--- src/rtl/rr_slot_scheduler_if.sv ---
// Signal bundle between the requesting channels (master) and one output-port
// slot scheduler (slave).
interface rr_slot_scheduler_if #(
  parameter int P_CHANNEL_NUM = 8,
  parameter int P_IDX_W       = 3
);
  // Level-based handshake, no ready/valid pair: a channel holds i_req[n] high
  // for as long as it wants the path. The slave answers with o_grant
  // (one-hot owner) and a one-cycle o_cfg_valid when the owner changes.
  // o_grant_valid marks the open data slot. i_done is a level sampled only
  // while the slot is open and ends that slot at the same edge.
  logic [P_CHANNEL_NUM-1:0] i_req;
  logic                     i_done;
  logic [P_CHANNEL_NUM-1:0] o_grant;
  logic                     o_grant_valid;
  logic                     o_cfg_valid;
  logic [P_IDX_W-1:0]       o_cfg_port;
  logic                     o_busy;

  modport master (
    output i_req, i_done,
    input  o_grant, o_grant_valid, o_cfg_valid, o_cfg_port, o_busy
  );

  modport slave (
    input  i_req, i_done,
    output o_grant, o_grant_valid, o_cfg_valid, o_cfg_port, o_busy
  );
endinterface

--- src/rtl/rr_slot_scheduler.sv ---
// Round-robin time-slot scheduler for one optical output port: grant,
// reconfigure strobe, guard settle interval, then a bounded data slot.
module rr_slot_scheduler #(
  parameter int P_CHANNEL_NUM = 8,
  parameter int P_SLOT_CYC    = 16,
  parameter int P_GUARD_CYC   = 4,
  parameter int P_IDX_W       = 3
) (
  input  logic                i_clk,
  input  logic                i_rst,
  rr_slot_scheduler_if.slave  sched,
  output logic [1:0]          o_dbg_state
);

  localparam int CNT_MAX = (P_SLOT_CYC > P_GUARD_CYC) ? P_SLOT_CYC : P_GUARD_CYC;
  localparam int CNT_W   = $clog2(CNT_MAX + 1);
  localparam logic [CNT_W-1:0]   SLOT_LAST  = CNT_W'(P_SLOT_CYC);
  localparam logic [CNT_W-1:0]   GUARD_LAST = CNT_W'(P_GUARD_CYC);
  localparam logic [P_IDX_W-1:0] IDX_LAST   = P_IDX_W'(P_CHANNEL_NUM - 1);

  typedef enum logic [1:0] {
    ST_IDLE  = 2'd0,
    ST_GUARD = 2'd1,
    ST_SLOT  = 2'd2
  } state_e;

  state_e                   state_q, state_d;
  logic [P_CHANNEL_NUM-1:0] grant_q, grant_d;
  logic [P_CHANNEL_NUM-1:0] ptr_q, ptr_d;
  logic [P_IDX_W-1:0]       port_q, port_d;
  logic                     cfg_q, cfg_d;
  logic [CNT_W-1:0]         cnt_q, cnt_d;

  logic [P_IDX_W-1:0]       ptr_idx;
  logic [P_IDX_W-1:0]       arb_base;
  logic                     win_found;
  logic [P_IDX_W-1:0]       win_idx;

  // Lowest requesting index at or above base, wrapping; scanned from the far
  // end so the closest hit overwrites the others.
  function automatic logic [P_IDX_W:0] pick(input logic [P_CHANNEL_NUM-1:0] req,
                                             input logic [P_IDX_W-1:0]       base);
    logic [P_IDX_W:0] sum;
    logic [P_IDX_W:0] res;
    res = '0;
    for (int i = P_CHANNEL_NUM - 1; i >= 0; i--) begin
      sum = {1'b0, base} + (P_IDX_W+1)'(i);
      if (sum >= (P_IDX_W+1)'(P_CHANNEL_NUM)) begin
        sum = sum - (P_IDX_W+1)'(P_CHANNEL_NUM);
      end
      if (req[sum[P_IDX_W-1:0]]) begin
        res = {1'b1, sum[P_IDX_W-1:0]};
      end
    end
    return res;
  endfunction

  always_comb begin
    ptr_idx = '0;
    for (int i = 0; i < P_CHANNEL_NUM; i++) begin
      if (ptr_q[i]) begin
        ptr_idx = P_IDX_W'(i);
      end
    end
  end

  // At the end of a slot the pointer moves past the owner in the same edge,
  // so arbitration already sees the rotated value.
  always_comb begin
    if (state_q == ST_SLOT) begin
      arb_base = (port_q == IDX_LAST) ? '0 : port_q + P_IDX_W'(1);
    end else begin
      arb_base = ptr_idx;
    end
    {win_found, win_idx} = pick(sched.i_req, arb_base);
  end

  always_comb begin
    state_d = state_q;
    grant_d = grant_q;
    ptr_d   = ptr_q;
    port_d  = port_q;
    cfg_d   = 1'b0;
    cnt_d   = cnt_q;

    case (state_q)
      ST_IDLE: begin
        if (win_found) begin
          state_d = ST_GUARD;
          grant_d = P_CHANNEL_NUM'(1) << win_idx;
          port_d  = win_idx;
          cfg_d   = 1'b1;
          cnt_d   = CNT_W'(1);
        end
      end

      ST_GUARD: begin
        if (cnt_q == GUARD_LAST) begin
          state_d = ST_SLOT;
          cnt_d   = CNT_W'(1);
        end else begin
          cnt_d = cnt_q + CNT_W'(1);
        end
      end

      ST_SLOT: begin
        if (sched.i_done || (cnt_q == SLOT_LAST)) begin
          ptr_d = {grant_q[P_CHANNEL_NUM-2:0], grant_q[P_CHANNEL_NUM-1]};
          if (!win_found) begin
            state_d = ST_IDLE;
            grant_d = '0;
            port_d  = '0;
            cnt_d   = '0;
          end else if (win_idx != port_q) begin
            state_d = ST_GUARD;
            grant_d = P_CHANNEL_NUM'(1) << win_idx;
            port_d  = win_idx;
            cfg_d   = 1'b1;
            cnt_d   = CNT_W'(1);
          end else begin
            // Sole requester keeps the path: the switch is already set.
            cnt_d = CNT_W'(1);
          end
        end else begin
          cnt_d = cnt_q + CNT_W'(1);
        end
      end

      default: begin
        state_d = ST_IDLE;
        grant_d = '0;
        port_d  = '0;
        cnt_d   = '0;
      end
    endcase
  end

  always_ff @(posedge i_clk or posedge i_rst) begin
    if (i_rst) begin
      state_q <= ST_IDLE;
      grant_q <= '0;
      ptr_q   <= P_CHANNEL_NUM'(1);
      port_q  <= '0;
      cfg_q   <= 1'b0;
      cnt_q   <= '0;
    end else begin
      state_q <= state_d;
      grant_q <= grant_d;
      ptr_q   <= ptr_d;
      port_q  <= port_d;
      cfg_q   <= cfg_d;
      cnt_q   <= cnt_d;
    end
  end

  assign sched.o_grant       = grant_q;
  assign sched.o_grant_valid = (state_q == ST_SLOT);
  assign sched.o_cfg_valid   = cfg_q;
  assign sched.o_cfg_port    = port_q;
  assign sched.o_busy        = (state_q != ST_IDLE);
  assign o_dbg_state         = state_q;

endmodule

--- src/flat_wrapper.sv ---
// flat-port wrapper written by rule: the top's interface ports become plain ports
module rr_slot_scheduler_flat 
#(
  parameter int P_CHANNEL_NUM = 8,
  parameter int P_SLOT_CYC    = 16,
  parameter int P_GUARD_CYC   = 4,
  parameter int P_IDX_W       = 3
)
  (i_clk, i_rst, o_dbg_state, sched_i_req, sched_i_done, sched_o_grant, sched_o_grant_valid, sched_o_cfg_valid, sched_o_cfg_port, sched_o_busy);
  rr_slot_scheduler_if #(.P_CHANNEL_NUM(P_CHANNEL_NUM), .P_IDX_W(P_IDX_W)) sched_i ();
  input  logic i_clk;
  input  logic i_rst;
  output logic [1:0] o_dbg_state;
  input wire logic [$bits(sched_i.i_req)-1:0] sched_i_req;
  input wire logic [$bits(sched_i.i_done)-1:0] sched_i_done;
  output wire logic [$bits(sched_i.o_grant)-1:0] sched_o_grant;
  output wire logic [$bits(sched_i.o_grant_valid)-1:0] sched_o_grant_valid;
  output wire logic [$bits(sched_i.o_cfg_valid)-1:0] sched_o_cfg_valid;
  output wire logic [$bits(sched_i.o_cfg_port)-1:0] sched_o_cfg_port;
  output wire logic [$bits(sched_i.o_busy)-1:0] sched_o_busy;
  assign sched_i.i_req = sched_i_req;
  assign sched_i.i_done = sched_i_done;
  assign sched_o_grant = sched_i.o_grant;
  assign sched_o_grant_valid = sched_i.o_grant_valid;
  assign sched_o_cfg_valid = sched_i.o_cfg_valid;
  assign sched_o_cfg_port = sched_i.o_cfg_port;
  assign sched_o_busy = sched_i.o_busy;
  rr_slot_scheduler #(.P_CHANNEL_NUM(P_CHANNEL_NUM), .P_SLOT_CYC(P_SLOT_CYC), .P_GUARD_CYC(P_GUARD_CYC), .P_IDX_W(P_IDX_W)) u_core (.i_clk(i_clk), .i_rst(i_rst), .sched(sched_i), .o_dbg_state(o_dbg_state));
endmodule
--- config.mk ---
export PLATFORM = ihp-sg13g2
export DESIGN_NAME = rr_slot_scheduler_flat
export DESIGN_NICKNAME = d
export VERILOG_FILES = /design/src/rtl/rr_slot_scheduler_if.sv /design/src/rtl/rr_slot_scheduler.sv /design/src/flat_wrapper.sv
export SDC_FILE = /design/constraint.sdc
export NUM_CORES = 1
export LEC_CHECK = 0
export BUFFER_PORTS_ARGS = -buffer_cell sg13g2_buf_2
export CAP_MARGIN = 15
export CORE_MARGIN = 22
export CORE_UTILIZATION = 50
export DETAILED_ROUTE_END_ITERATION = 12
export HOLD_SLACK_MARGIN = 0.12
export PLACE_DENSITY = 0.67
export SLEW_MARGIN = 10
export SYNTH_ARGS = -nofsm -noshare
export SYNTH_HDL_FRONTEND = slang
export SYNTH_SLANG_ARGS = --single-unit
--- constraint.sdc ---
create_clock -name i_clk -period 3.2 [get_ports i_clk]
set_input_delay 0.16 -clock i_clk [delete_from_list [all_inputs] [get_ports i_clk]]
set_output_delay 0.16 -clock i_clk [all_outputs]
set_load 0.1 [all_outputs]
# Yosys cells after proc, flatten, opt, wreduce, memory -nomap -nowiden
# Index checks and enable logic that the tools add are counted.
# Widths: inputs -> output; s select.
[classes]
addsub = 17
magnitude_cmp = 16
n_eq_ne = 10
shifts = 1
mux = 67
bitwise_logic = 1
reduce_logical = 6
[ops]
columns = ["operator", "count"]
rows = [
  ["$mux 3", 18],
  ["$lt 3x4->1 const B", 8],
  ["$mux 4", 8],
  ["$mux 8", 4],
  ["$ge 4x4->1 const B", 7],
  ["$bmux 1 s3", 8],
  ["$pmux 8 s3", 1],
  ["$sub 3x1->3 const B", 8],
  ["$add 3x3->4 const B", 4],
  ["$mux 5", 3],
  ["$pmux 5 s3", 1],
  ["$mux 1", 14],
  ["$mux 2", 7],
  ["$pmux 3 s3", 1],
  ["$add 3x2->4 const B", 2],
  ["$reduce_and 4->1", 2],
  ["$shl 1x3->8 const A", 1],
  ["$ne 2x1->1 const B", 3],
  ["$pmux 2 s3", 1],
  ["$add 5x1->5 const B", 1],
  ["$eq 5x3->1 const B", 1],
  ["$eq 5x5->1 const B", 1],
  ["$add 3x1->4 const B", 1],
  ["$ge 3x4->1 const B", 1],
  ["12 further kinds", 12],
]
[totals]
reg_bits = 27
in_bits = 11
out_inout_bits = 16

# Depth between registers and ports, before layout
# Gate-level depths: netlist of the first run.
[logic_depth]
ltp_word = 26
ltp_mapped = 17

# Least setup slack after synthesis of the first run
# OpenSTA, ideal clock, no wires.
[synth_timing]
kind = "flip-flop to flip-flop"
startpoint = "register u_core.port_q[1] (netlist: u_core.sched.o_cfg_port[1])"
endpoint = "register u_core.grant_q[1] (netlist: u_core.sched.o_grant[1])"
t_arrival_ns = 2.528
t_required_ns = 3.074
path_slack_ns = 0.545
stages_incl_launch_ff = 16
n_path_buf = 3
synth_period_minus_slack_ns = 2.655
cell_sequence = "dfrbpq_1 buf_4 a21o_1 a21o_1 and2_1 buf_8 mux2_1 mux4_1 nor4_2 a221oi_1 a21o_2 xnor2_1 nor3_2 a21o_1 buf_8 mux2_1"
[synth_between]
elab_chain_cells = 21
elab_cells_between_ends = 69
classes_between = "16 x add/sub; 8 x order compare; 4 x eq/ne; 1 x shift; 39 x mux; 1 x reduce/logical"
[synth_lines]
columns = ["item", "line_no", "text"]
rows = [
  ["start, declared", "rr_slot_scheduler.sv:30", "logic [P_IDX_W-1:0] port_q, port_d;"],
  ["start signal, assigned", "rr_slot_scheduler.sv:150", "port_q <= port_d;"],
  ["$add 3x1->3 / $eq 3x3->1 (equally long branches)", "rr_slot_scheduler.sv:71", "arb_base = (port_q == IDX_LAST) ? '0 : port_q + P_IDX_W'(1);"],
  ["$mux 3", "rr_slot_scheduler.sv:71", ""],
  ["$mux 3", "rr_slot_scheduler.sv:70", "if (state_q == ST_SLOT) begin"],
  ["$add 3x3->4", "rr_slot_scheduler.sv:47", "sum = {1'b0, base} + (P_IDX_W+1)'(i);"],
  ["$ge 4x4->1 / $sub 3x1->3 (equally long branches)", "rr_slot_scheduler.sv:48, rr_slot_scheduler.sv:49", ""],
  ["$mux 3", "rr_slot_scheduler.sv:48", "if (sum >= (P_IDX_W+1)'(P_CHANNEL_NUM)) begin"],
  ["$bmux 1 s3", "rr_slot_scheduler.sv:51", "if (req[sum[P_IDX_W-1:0]]) begin"],
  ["$mux 1 (not written as such)", "rr_slot_scheduler.sv:51", ""],
  ["$mux 4 (8 in a row)", "rr_slot_scheduler.sv:51", ""],
  ["$shl 1x3->8", "rr_slot_scheduler.sv:90, rr_slot_scheduler.sv:116", ""],
  ["$mux 8", "rr_slot_scheduler.sv:114", "end else if (win_idx != port_q) begin"],
  ["$mux 8", "rr_slot_scheduler.sv:109", "if (!win_found) begin"],
  ["$mux 8", "rr_slot_scheduler.sv:107", "if (sched.i_done || (cnt_q == SLOT_LAST)) begin"],
  ["$pmux 8 s3", "rr_slot_scheduler.sv:86", "case (state_q)"],
  ["end signal, assigned", "rr_slot_scheduler.sv:148", "grant_q <= grant_d;"],
  ["end, declared", "rr_slot_scheduler.sv:28", "logic [P_CHANNEL_NUM-1:0] grant_q, grant_d;"],
]
# Several ways; a longest one is shown, not always the timed one. The select of a mux whose other input is x is not followed.
# A chain may end at the register's enable or synchronous reset.

# Final worst setup path of the first run
[layout_timing]
startpoint = "register u_core.state_q[1] (netlist: u_core.o_dbg_state[1])"
endpoint = "register u_core.grant_q[3] (netlist: u_core.sched.o_grant[3])"
[layout_between]
elab_chain_cells = 20
elab_cells_between_ends = 71
classes_between = "15 x add/sub; 8 x order compare; 6 x eq/ne; 1 x shift; 38 x mux; 1 x bitwise; 2 x reduce/logical"
[layout_lines]
columns = ["item", "line_no", "text"]
rows = [
  ["start, declared", "rr_slot_scheduler.sv:27", "state_e state_q, state_d;"],
  ["start signal, assigned", "rr_slot_scheduler.sv:147", "state_q <= state_d;"],
  ["$eq 2x2->1", "rr_slot_scheduler.sv:70, rr_slot_scheduler.sv:86", ""],
  ["$mux 3", "rr_slot_scheduler.sv:70", ""],
  ["$add 3x3->4", "rr_slot_scheduler.sv:47", ""],
  ["$ge 4x4->1 / $sub 3x1->3 (equally long branches)", "rr_slot_scheduler.sv:48, rr_slot_scheduler.sv:49", ""],
  ["$mux 3", "rr_slot_scheduler.sv:48", ""],
  ["$bmux 1 s3", "rr_slot_scheduler.sv:51", ""],
  ["$mux 1 (not written as such)", "rr_slot_scheduler.sv:51", ""],
  ["$mux 4 (8 in a row)", "rr_slot_scheduler.sv:51", ""],
  ["$shl 1x3->8", "rr_slot_scheduler.sv:90, rr_slot_scheduler.sv:116", ""],
  ["$mux 8", "rr_slot_scheduler.sv:114", ""],
  ["$mux 8", "rr_slot_scheduler.sv:109", ""],
  ["$mux 8", "rr_slot_scheduler.sv:107", ""],
  ["$pmux 8 s3", "rr_slot_scheduler.sv:86", ""],
]
# Several ways; a longest one is shown, not always the timed one. The select of a mux whose other input is x is not followed.

==> flow_metrics.py, run 1 <==
metrics = {
    "outcome": {
        "outcome": "completed",
    },
    "route": {
        "drc_errors": 0,
        "drt_iter0_markers": 240,
        "drt_wl_total_mm": 9.76,
        "antenna_left": 0,
        "viasPerCell": 7.06,
        "routed-via-count": 2549,
        "wl_per_cell_um": 27.0,
        "drt_pass1_iterations": 4,
    },
    "sta": {
        "worstMarginPinSlew_ns": 0.464,
        "max_freq_ghz": 0.333,
        "slew_violations": 0,
        "period_share_pct": 93.7,
        "finalHoldViolations": 0,
        "rsz0062_at_grt": "no",
        "fin_ws_ns": 0.201,
        "fin_worst_skew_ns": 0.00313,
        "drv_fanout": 0,
        "relSlewSlack_pct": 81.5,
        "finalSetupViolCount": 0,
        "setup_tns_ns": 0,
        "fin_crit_ns": 3.00,
    },
    "worst_setup_path": {
        "reg2reg_depth": 16,
        "cp_max_fo": 8,
        "regToRegSetupSlack_ns": 0.20,
        "cp_data_required_time_ns": 3.28,
        "slowest_stage": "nor4_1",
        "crit_type": "reg -> reg",
        "critPathArrivalTime_ns": 3.08,
        "reg2reg_from": "u_core.o_dbg_state[1]",
        "crit_path_frequent_cell": "buf_1",
        "cp_cell_sequence": "nand2b_1 -> inv_1 -> nand2_1 -> o21ai_1 -> buf_1 -> buf_1 -> a21oi_1 -> nor4_1 -> a21oi_1 -> o21ai_1 -> and4_2 -> xor2_1 -> nor3_2 -> a21o_1 -> buf_1 -> mux2_1",
        "max_stage_delay_ns": 0.27,
        "critPathLaunch": "u_core.o_dbg_state[1]",
        "endpoint_kind": "flop",
        "rr_endpoint": "u_core.sched.o_grant[3]",
        "setup.worst_path.start_class": "flop",
        "cp-endpoint": "u_core.sched.o_grant[3]",
    },
    "floorplanning": {
        "start_util_pct": 51.8,
        "rows": 25,
        "fp.dieH_um": 141,
        "die_area_um2": 20000,
        "core_area_um2": 9160,
        "io_pins": 27,
        "die_w_um": 141,
        "num_tap_cells": 0,
    },
    "yosys": {
        "synth_top_cell_by_area": "dfrbpq_1",
        "yosysUniqueCellTypes": 39,
        "syn-cell-area_um2": 4750,
        "yosysMostFrequentCell": "o21ai_1",
        "synth.area.top_cells": "dfrbpq_1 27%, mux2_1 11%, o21ai_1 6.1%",
        "avgSynthCellArea_um2": 15.1,
        "yosysWarnings": 1,
        "synthesis.instances": 315,
        "synth_top_area_share_pct": 26.8,
        "ys_ff_latch": 26,
        "ys.flop_type": "dfrbpq_1",
        "ys_seq_area_share_pct": 26.8,
        "syn-num-nets": 326,
        "synth_common_cells": "32 x o21ai_1, 28 x mux2_1, 27 x nor2_1",
    },
    "cells_and_area": {
        "utilization_pct": 54.2,
        "stdcell_count": 361,
        "num_antenna_cells": 0,
        "fillers": 557,
        "area_growth_pct": 4.58,
        "nets": 372,
        "layout-drive-gt1-share_pct": 13.9,
    },
    "placement": {
        "io_buffers": 26,
        "place_hpwl_mm": 7.88,
        "place_ws_ns": 0.181,
        "finalWeightedCongestion": 0.483,
        "dp_cells": 350,
    },
    "clocking": {
        "numCtsBuffers": 5,
        "cts_max_level": 2,
        "cts_buffer_depth": 2,
        "holdBufCountCts": 0,
        "insertion_delay_ns": 0.20,
        "clkTransAtPathRegs_ns": 0.05,
        "clockRootBuffer": "buf_4",
        "cts_tree": "built",
        "clock-sinks": 26,
    },
    "run": {
        "drv_cap": 0,
    },
    "grt": {
        "grt_overflow_total": 0,
        "antenna_found_initial": 0,
        "grt_pass1_vias": 2545,
        "grt_max_degree": 9,
        "grt_first_pass_wirelength_mm": 15.8,
        "track_usage_pct": 6.83,
    },
    "worst_hold_path": {
        "hold_class": "in -> async",
    },
}
## kinds of logic (layout without fill, tap and decap cells)
kind of cell	after synthesis	count (layout)	share of synthesized area, %
DFF	26	26	26.8
xor gates and xnor gates	6	6	1.83
and+or+nand+nor	128	128	25.8
AOI/OAI and AO/OA	87	87	19.4
buffers and inverters	30	76	8.56
muxes	38	38	17.6
## layout make-up
type / instances / area [µm²] / share of cell area, %
multi-input combinational: 259 / 3070 / 61.8
sequential: 26 / 1270 / 25.6
timing repair buffer: 62 / 501 / 10.1
clock buffer: 5 / 72.6 / 1.46
inverter: 7 / 39.9 / 0.804
clock inverter: 2 / 10.9 / 0.219
## what timing repair did
item | in CTS | in global routing
resized for setup | 0 | 1
setup buffers | 0 | 4
setup endpoints to repair | 0 | 5
## flip-flops by register name, indices dropped and copies added (netlist names)
signal                    flops
u_core.sched.o_grant          8
u_core.ptr_q                  7
u_core.sched.o_cfg_port       3
u_core.sched.o_cfg_valid      1
u_core.cnt_q                  5
u_core.o_dbg_state            2
## metal layers
| layer | wire (µm) | GRT usage (%) | vias to the layer above | share of wire, % |
|---|---|---|---|---|
| Metal2 | 4940 | 16.9 | 1205 | 51 |
| Metal1 | - | - | 1273 | - |
| Metal4 | 301 | 0 | 0 | 3.1 |
| Metal5 | 0 | 0 | - | 0 |
| Metal3 | 4520 | 11.1 | 71 | 46 |
## worst min path at each step
stage	startpoint	end	slack, ns
final	i_rst	u_core.cnt_q[3]	0.28
after floorplan	u_core.cnt_q[4]	u_core.cnt_q[4]	0.28
after global placement	u_core.sched.o_grant[4]	u_core.ptr_q[5]	0.30
after CTS	i_rst	u_core.cnt_q[3]	0.29
after detailed placement	u_core.cnt_q[4]	u_core.cnt_q[4]	0.31
after global routing	i_rst	u_core.cnt_q[3]	0.29
## critical path: cells and delay by family (launching register included)
| kind | cells | cell delay [ns] |
|---|---|---|
| AOI/OAI and AO/OA | 5 | 0.70 |
| xor gates and xnor gates | 1 | 0.09 |
| buffers and inverters | 4 | 0.63 |
| DFF | 1 | 0.26 |
| muxes | 1 | 0.20 |
| and+or+nand+nor | 5 | 1.00 |
## placed cells by master (no fill, tap or decap), types with 15 or more instances in the layout
| master | n |
|---|---|
| buf_1 | 34 |
| buf_2 | 28 |
| a21oi_1 | 23 |
| dfrbpq_1 | 26 |
| mux2_1 | 28 |
| a221oi_1 | 15 |
| nand2_1 | 15 |
| nor2_1 | 27 |
| and2_1 | 21 |
| o21ai_1 | 32 |
## through the flow
| step | hold slack, ns | area [µm²] |
|---|---|---|
| after floorplan | 0.278 | 4750 |
| after global placement | 0.297 | 4850 |
| after detailed placement | 0.306 | 4850 |
| after CTS | 0.288 | 4940 |
| after global routing | 0.288 | 4970 |
| final | 0.284 | 4970 |
Power of run 1 is not shown: default switching activity piles up to over one toggle a cycle in this logic, so the estimate is an artifact.
==> run 2, diff against run 1 <==
Settings changed: CELL_PAD_IN_SITES_DETAIL_PLACEMENT from default to 1, CELL_PAD_IN_SITES_GLOBAL_PLACEMENT from default to 2, CORE_UTILIZATION 50 to 40, PLACE_DENSITY 0.67 to 0.8, SLEW_MARGIN 10 to default.
==> run 2 against run 1 <==
Compared with the run above: critical path depth down 1; worst hold slack better by 0.029 ns; flip-flop and latch count unchanged; via count down 2.3%; first-iteration DRC count down 31%; global-route usage down 0.44 points; cell count up 0.28%; sequential share of layout area down 0.084 points; clock skew up 0.0042 ns; final area up 0.33%; critical path type unchanged; critical endpoint is now u_core.sched.o_grant[4]; highest routed layer is now Metal5.
==> flow_metrics.py, run 2 (synthesis gave the netlist of run 1 again) <==
metrics = {
    "sta": {
        "drv_fanout": 0,
        "rsz0062_at_grt": "no",
        "worstMarginPinSlew_ns": 0.452,
        "fin_worst_skew_ns": 0.00734,
        "setup_tns_ns": 0,
        "slew_violations": 0,
        "relSlewSlack_pct": 82.0,
        "whs_ns": 0.313,
        "finalHoldViolations": 0,
        "fin_crit_ns": 2.94,
        "period_share_pct": 91.8,
        "finalSetupViolCount": 0,
        "max_freq_ghz": 0.340,
    },
    "clocking": {
        "insertion_delay_ns": 0.20,
        "clockRootBuffer": "buf_4",
        "cts_buffer_depth": 2,
        "cts_max_level": 2,
        "cts_tree": "built",
        "clkTransAtPathRegs_ns": 0.05,
        "numCtsBuffers": 5,
        "clock-sinks": 26,
    },
    "floorplanning": {
        "rows": 28,
        "die_w_um": 153,
        "num_tap_cells": 0,
        "die_area_um2": 23400,
        "core_area_um2": 11500,
        "start_util_pct": 41.4,
        "fp.dieH_um": 153,
        "io_pins": 27,
    },
    "worst_setup_path": {
        "regToRegSetupSlack_ns": 0.26,
        "setup.worst_path.start_class": "flop",
        "crit_type": "reg -> reg",
        "cp_max_fo": 8,
        "endpoint_kind": "flop",
        "cp_cell_sequence": "nand2b_1 -> buf_1 -> a21o_1 -> nand2_2 -> buf_1 -> a221oi_1 -> nor4_2 -> mux2_1 -> o21ai_1 -> a21o_2 -> xnor2_1 -> nor3_2 -> a21o_1 -> buf_1 -> mux2_1",
        "worstPathBufferInverterCount": 3,
        "cp_data_required_time_ns": 3.28,
        "crit_family": "compound AO/OA/AOI/OAI gates",
        "crit_path_frequent_cell": "buf_1",
        "slowest_stage": "dfrbpq_1",
        "critPathArrivalTime_ns": 3.02,
        "max_stage_delay_ns": 0.29,
    },
    "route": {
        "drt_iter0_markers": 166,
        "wl_per_cell_um": 29.8,
        "drt_wl_total_mm": 10.8,
        "drt_pass1_iterations": 4,
        "antenna_left": 0,
        "viasPerCell": 6.88,
        "dr_wl_metal3_mm": 4.74,
        "routed-via-count": 2490,
        "wl_metal4_um": 186,
        "drc_errors": 0,
        "wl_metal2_mm": 5.83,
    },
    "cells_and_area": {
        "utilization_pct": 43.4,
        "area_growth_pct": 4.93,
        "largest_reg_flops": 8,
        "nets": 373,
        "layout_commonest_cell": "buf_1",
        "num_antenna_cells": 0,
        "final_cell_mix": "33 x buf_1, 32 x o21ai_1, 30 x buf_2, 28 x mux2_1, 27 x nor2_1",
        "layout-drive-gt1-share_pct": 14.6,
    },
    "grt": {
        "grt_max_degree": 9,
        "grt_first_pass_wirelength_mm": 17.4,
        "grt_overflow_total": 0,
        "track_usage_pct": 6.39,
        "antenna_found_initial": 0,
        "grt_pass1_vias": 2662,
    },
    "run": {
        "drv_cap": 0,
    },
    "outcome": {
        "outcome": "completed",
    },
    "placement": {
        "io_buffers": 26,
        "finalWeightedCongestion": 0.480,
        "place_hpwl_mm": 8.71,
    },
    "worst_hold_path": {
        "hold_class": "reg -> reg",
    },
}
run 2: per-layer routing:
metal / part of all wire [%] / GRT usage (%) / up-vias
Metal5: 0.23 / 0 / -
Metal4: 1.7 / 0 / 4
Metal3: 44 / 9.93 / 36
Metal2: 54 / 16.4 / 1178
Metal1: - / - / 1272
run 2: stage by stage:
stage	setup WS [ns]	area [µm²]	cells
2_1_floorplan	0.545	4750	315
5_1_grt	0.0130	4980	362
4_1_cts	0.284	4940	357
6_report	0.261	4980	362
3_5_place_dp	0.317	4860	350
3_3_place_gp	0.349	4860	350
run 2: worst reg2reg max path, stage by stage, from the launching register on:
cell      delay [ns]
dfrbpq_1        0.29
nand2b_1        0.14
buf_1           0.17
a21o_1          0.16
nand2_2         0.10
buf_1           0.22
a221oi_1        0.15
nor4_2          0.29
mux2_1          0.23
o21ai_1         0.11
a21o_2          0.14
xnor2_1         0.09
nor3_2          0.14
a21o_1          0.18
buf_1           0.21
mux2_1          0.21
run 2: path summary, 6_finish.rpt:
path	from	endpoint	cells after the start
min in group asynchronous	i_rst	u_core.cnt_q[4]	2
hold reg to reg	u_core.sched.o_grant[4]	u_core.ptr_q[5]	2
setup reg to reg	u_core.o_dbg_state[1]	u_core.sched.o_grant[4]	15
max in group asynchronous	i_rst	u_core.sched.o_grant[3]	4
setup / recovery	u_core.o_dbg_state[1]	u_core.sched.o_grant[4]	15
hold / removal	u_core.sched.o_grant[4]	u_core.ptr_q[5]	2
run 2: repair_timing:
action,in CTS,in global routing
resized for setup,0,1
setup buffers,0,5
hold buffers,0,0
endpoints found under the setup margin,0,7
run 2: final cells by class:
type                    count  area, µm²
inverters                   7       39.9
flip-flops and latches     26       1270
repair buffers             63        512
multi-input cells         259       3080
clock buffers               5       72.6
clock inverters             2       10.9
fillers                   839       6500
Power of run 2 is left out for the same reason.
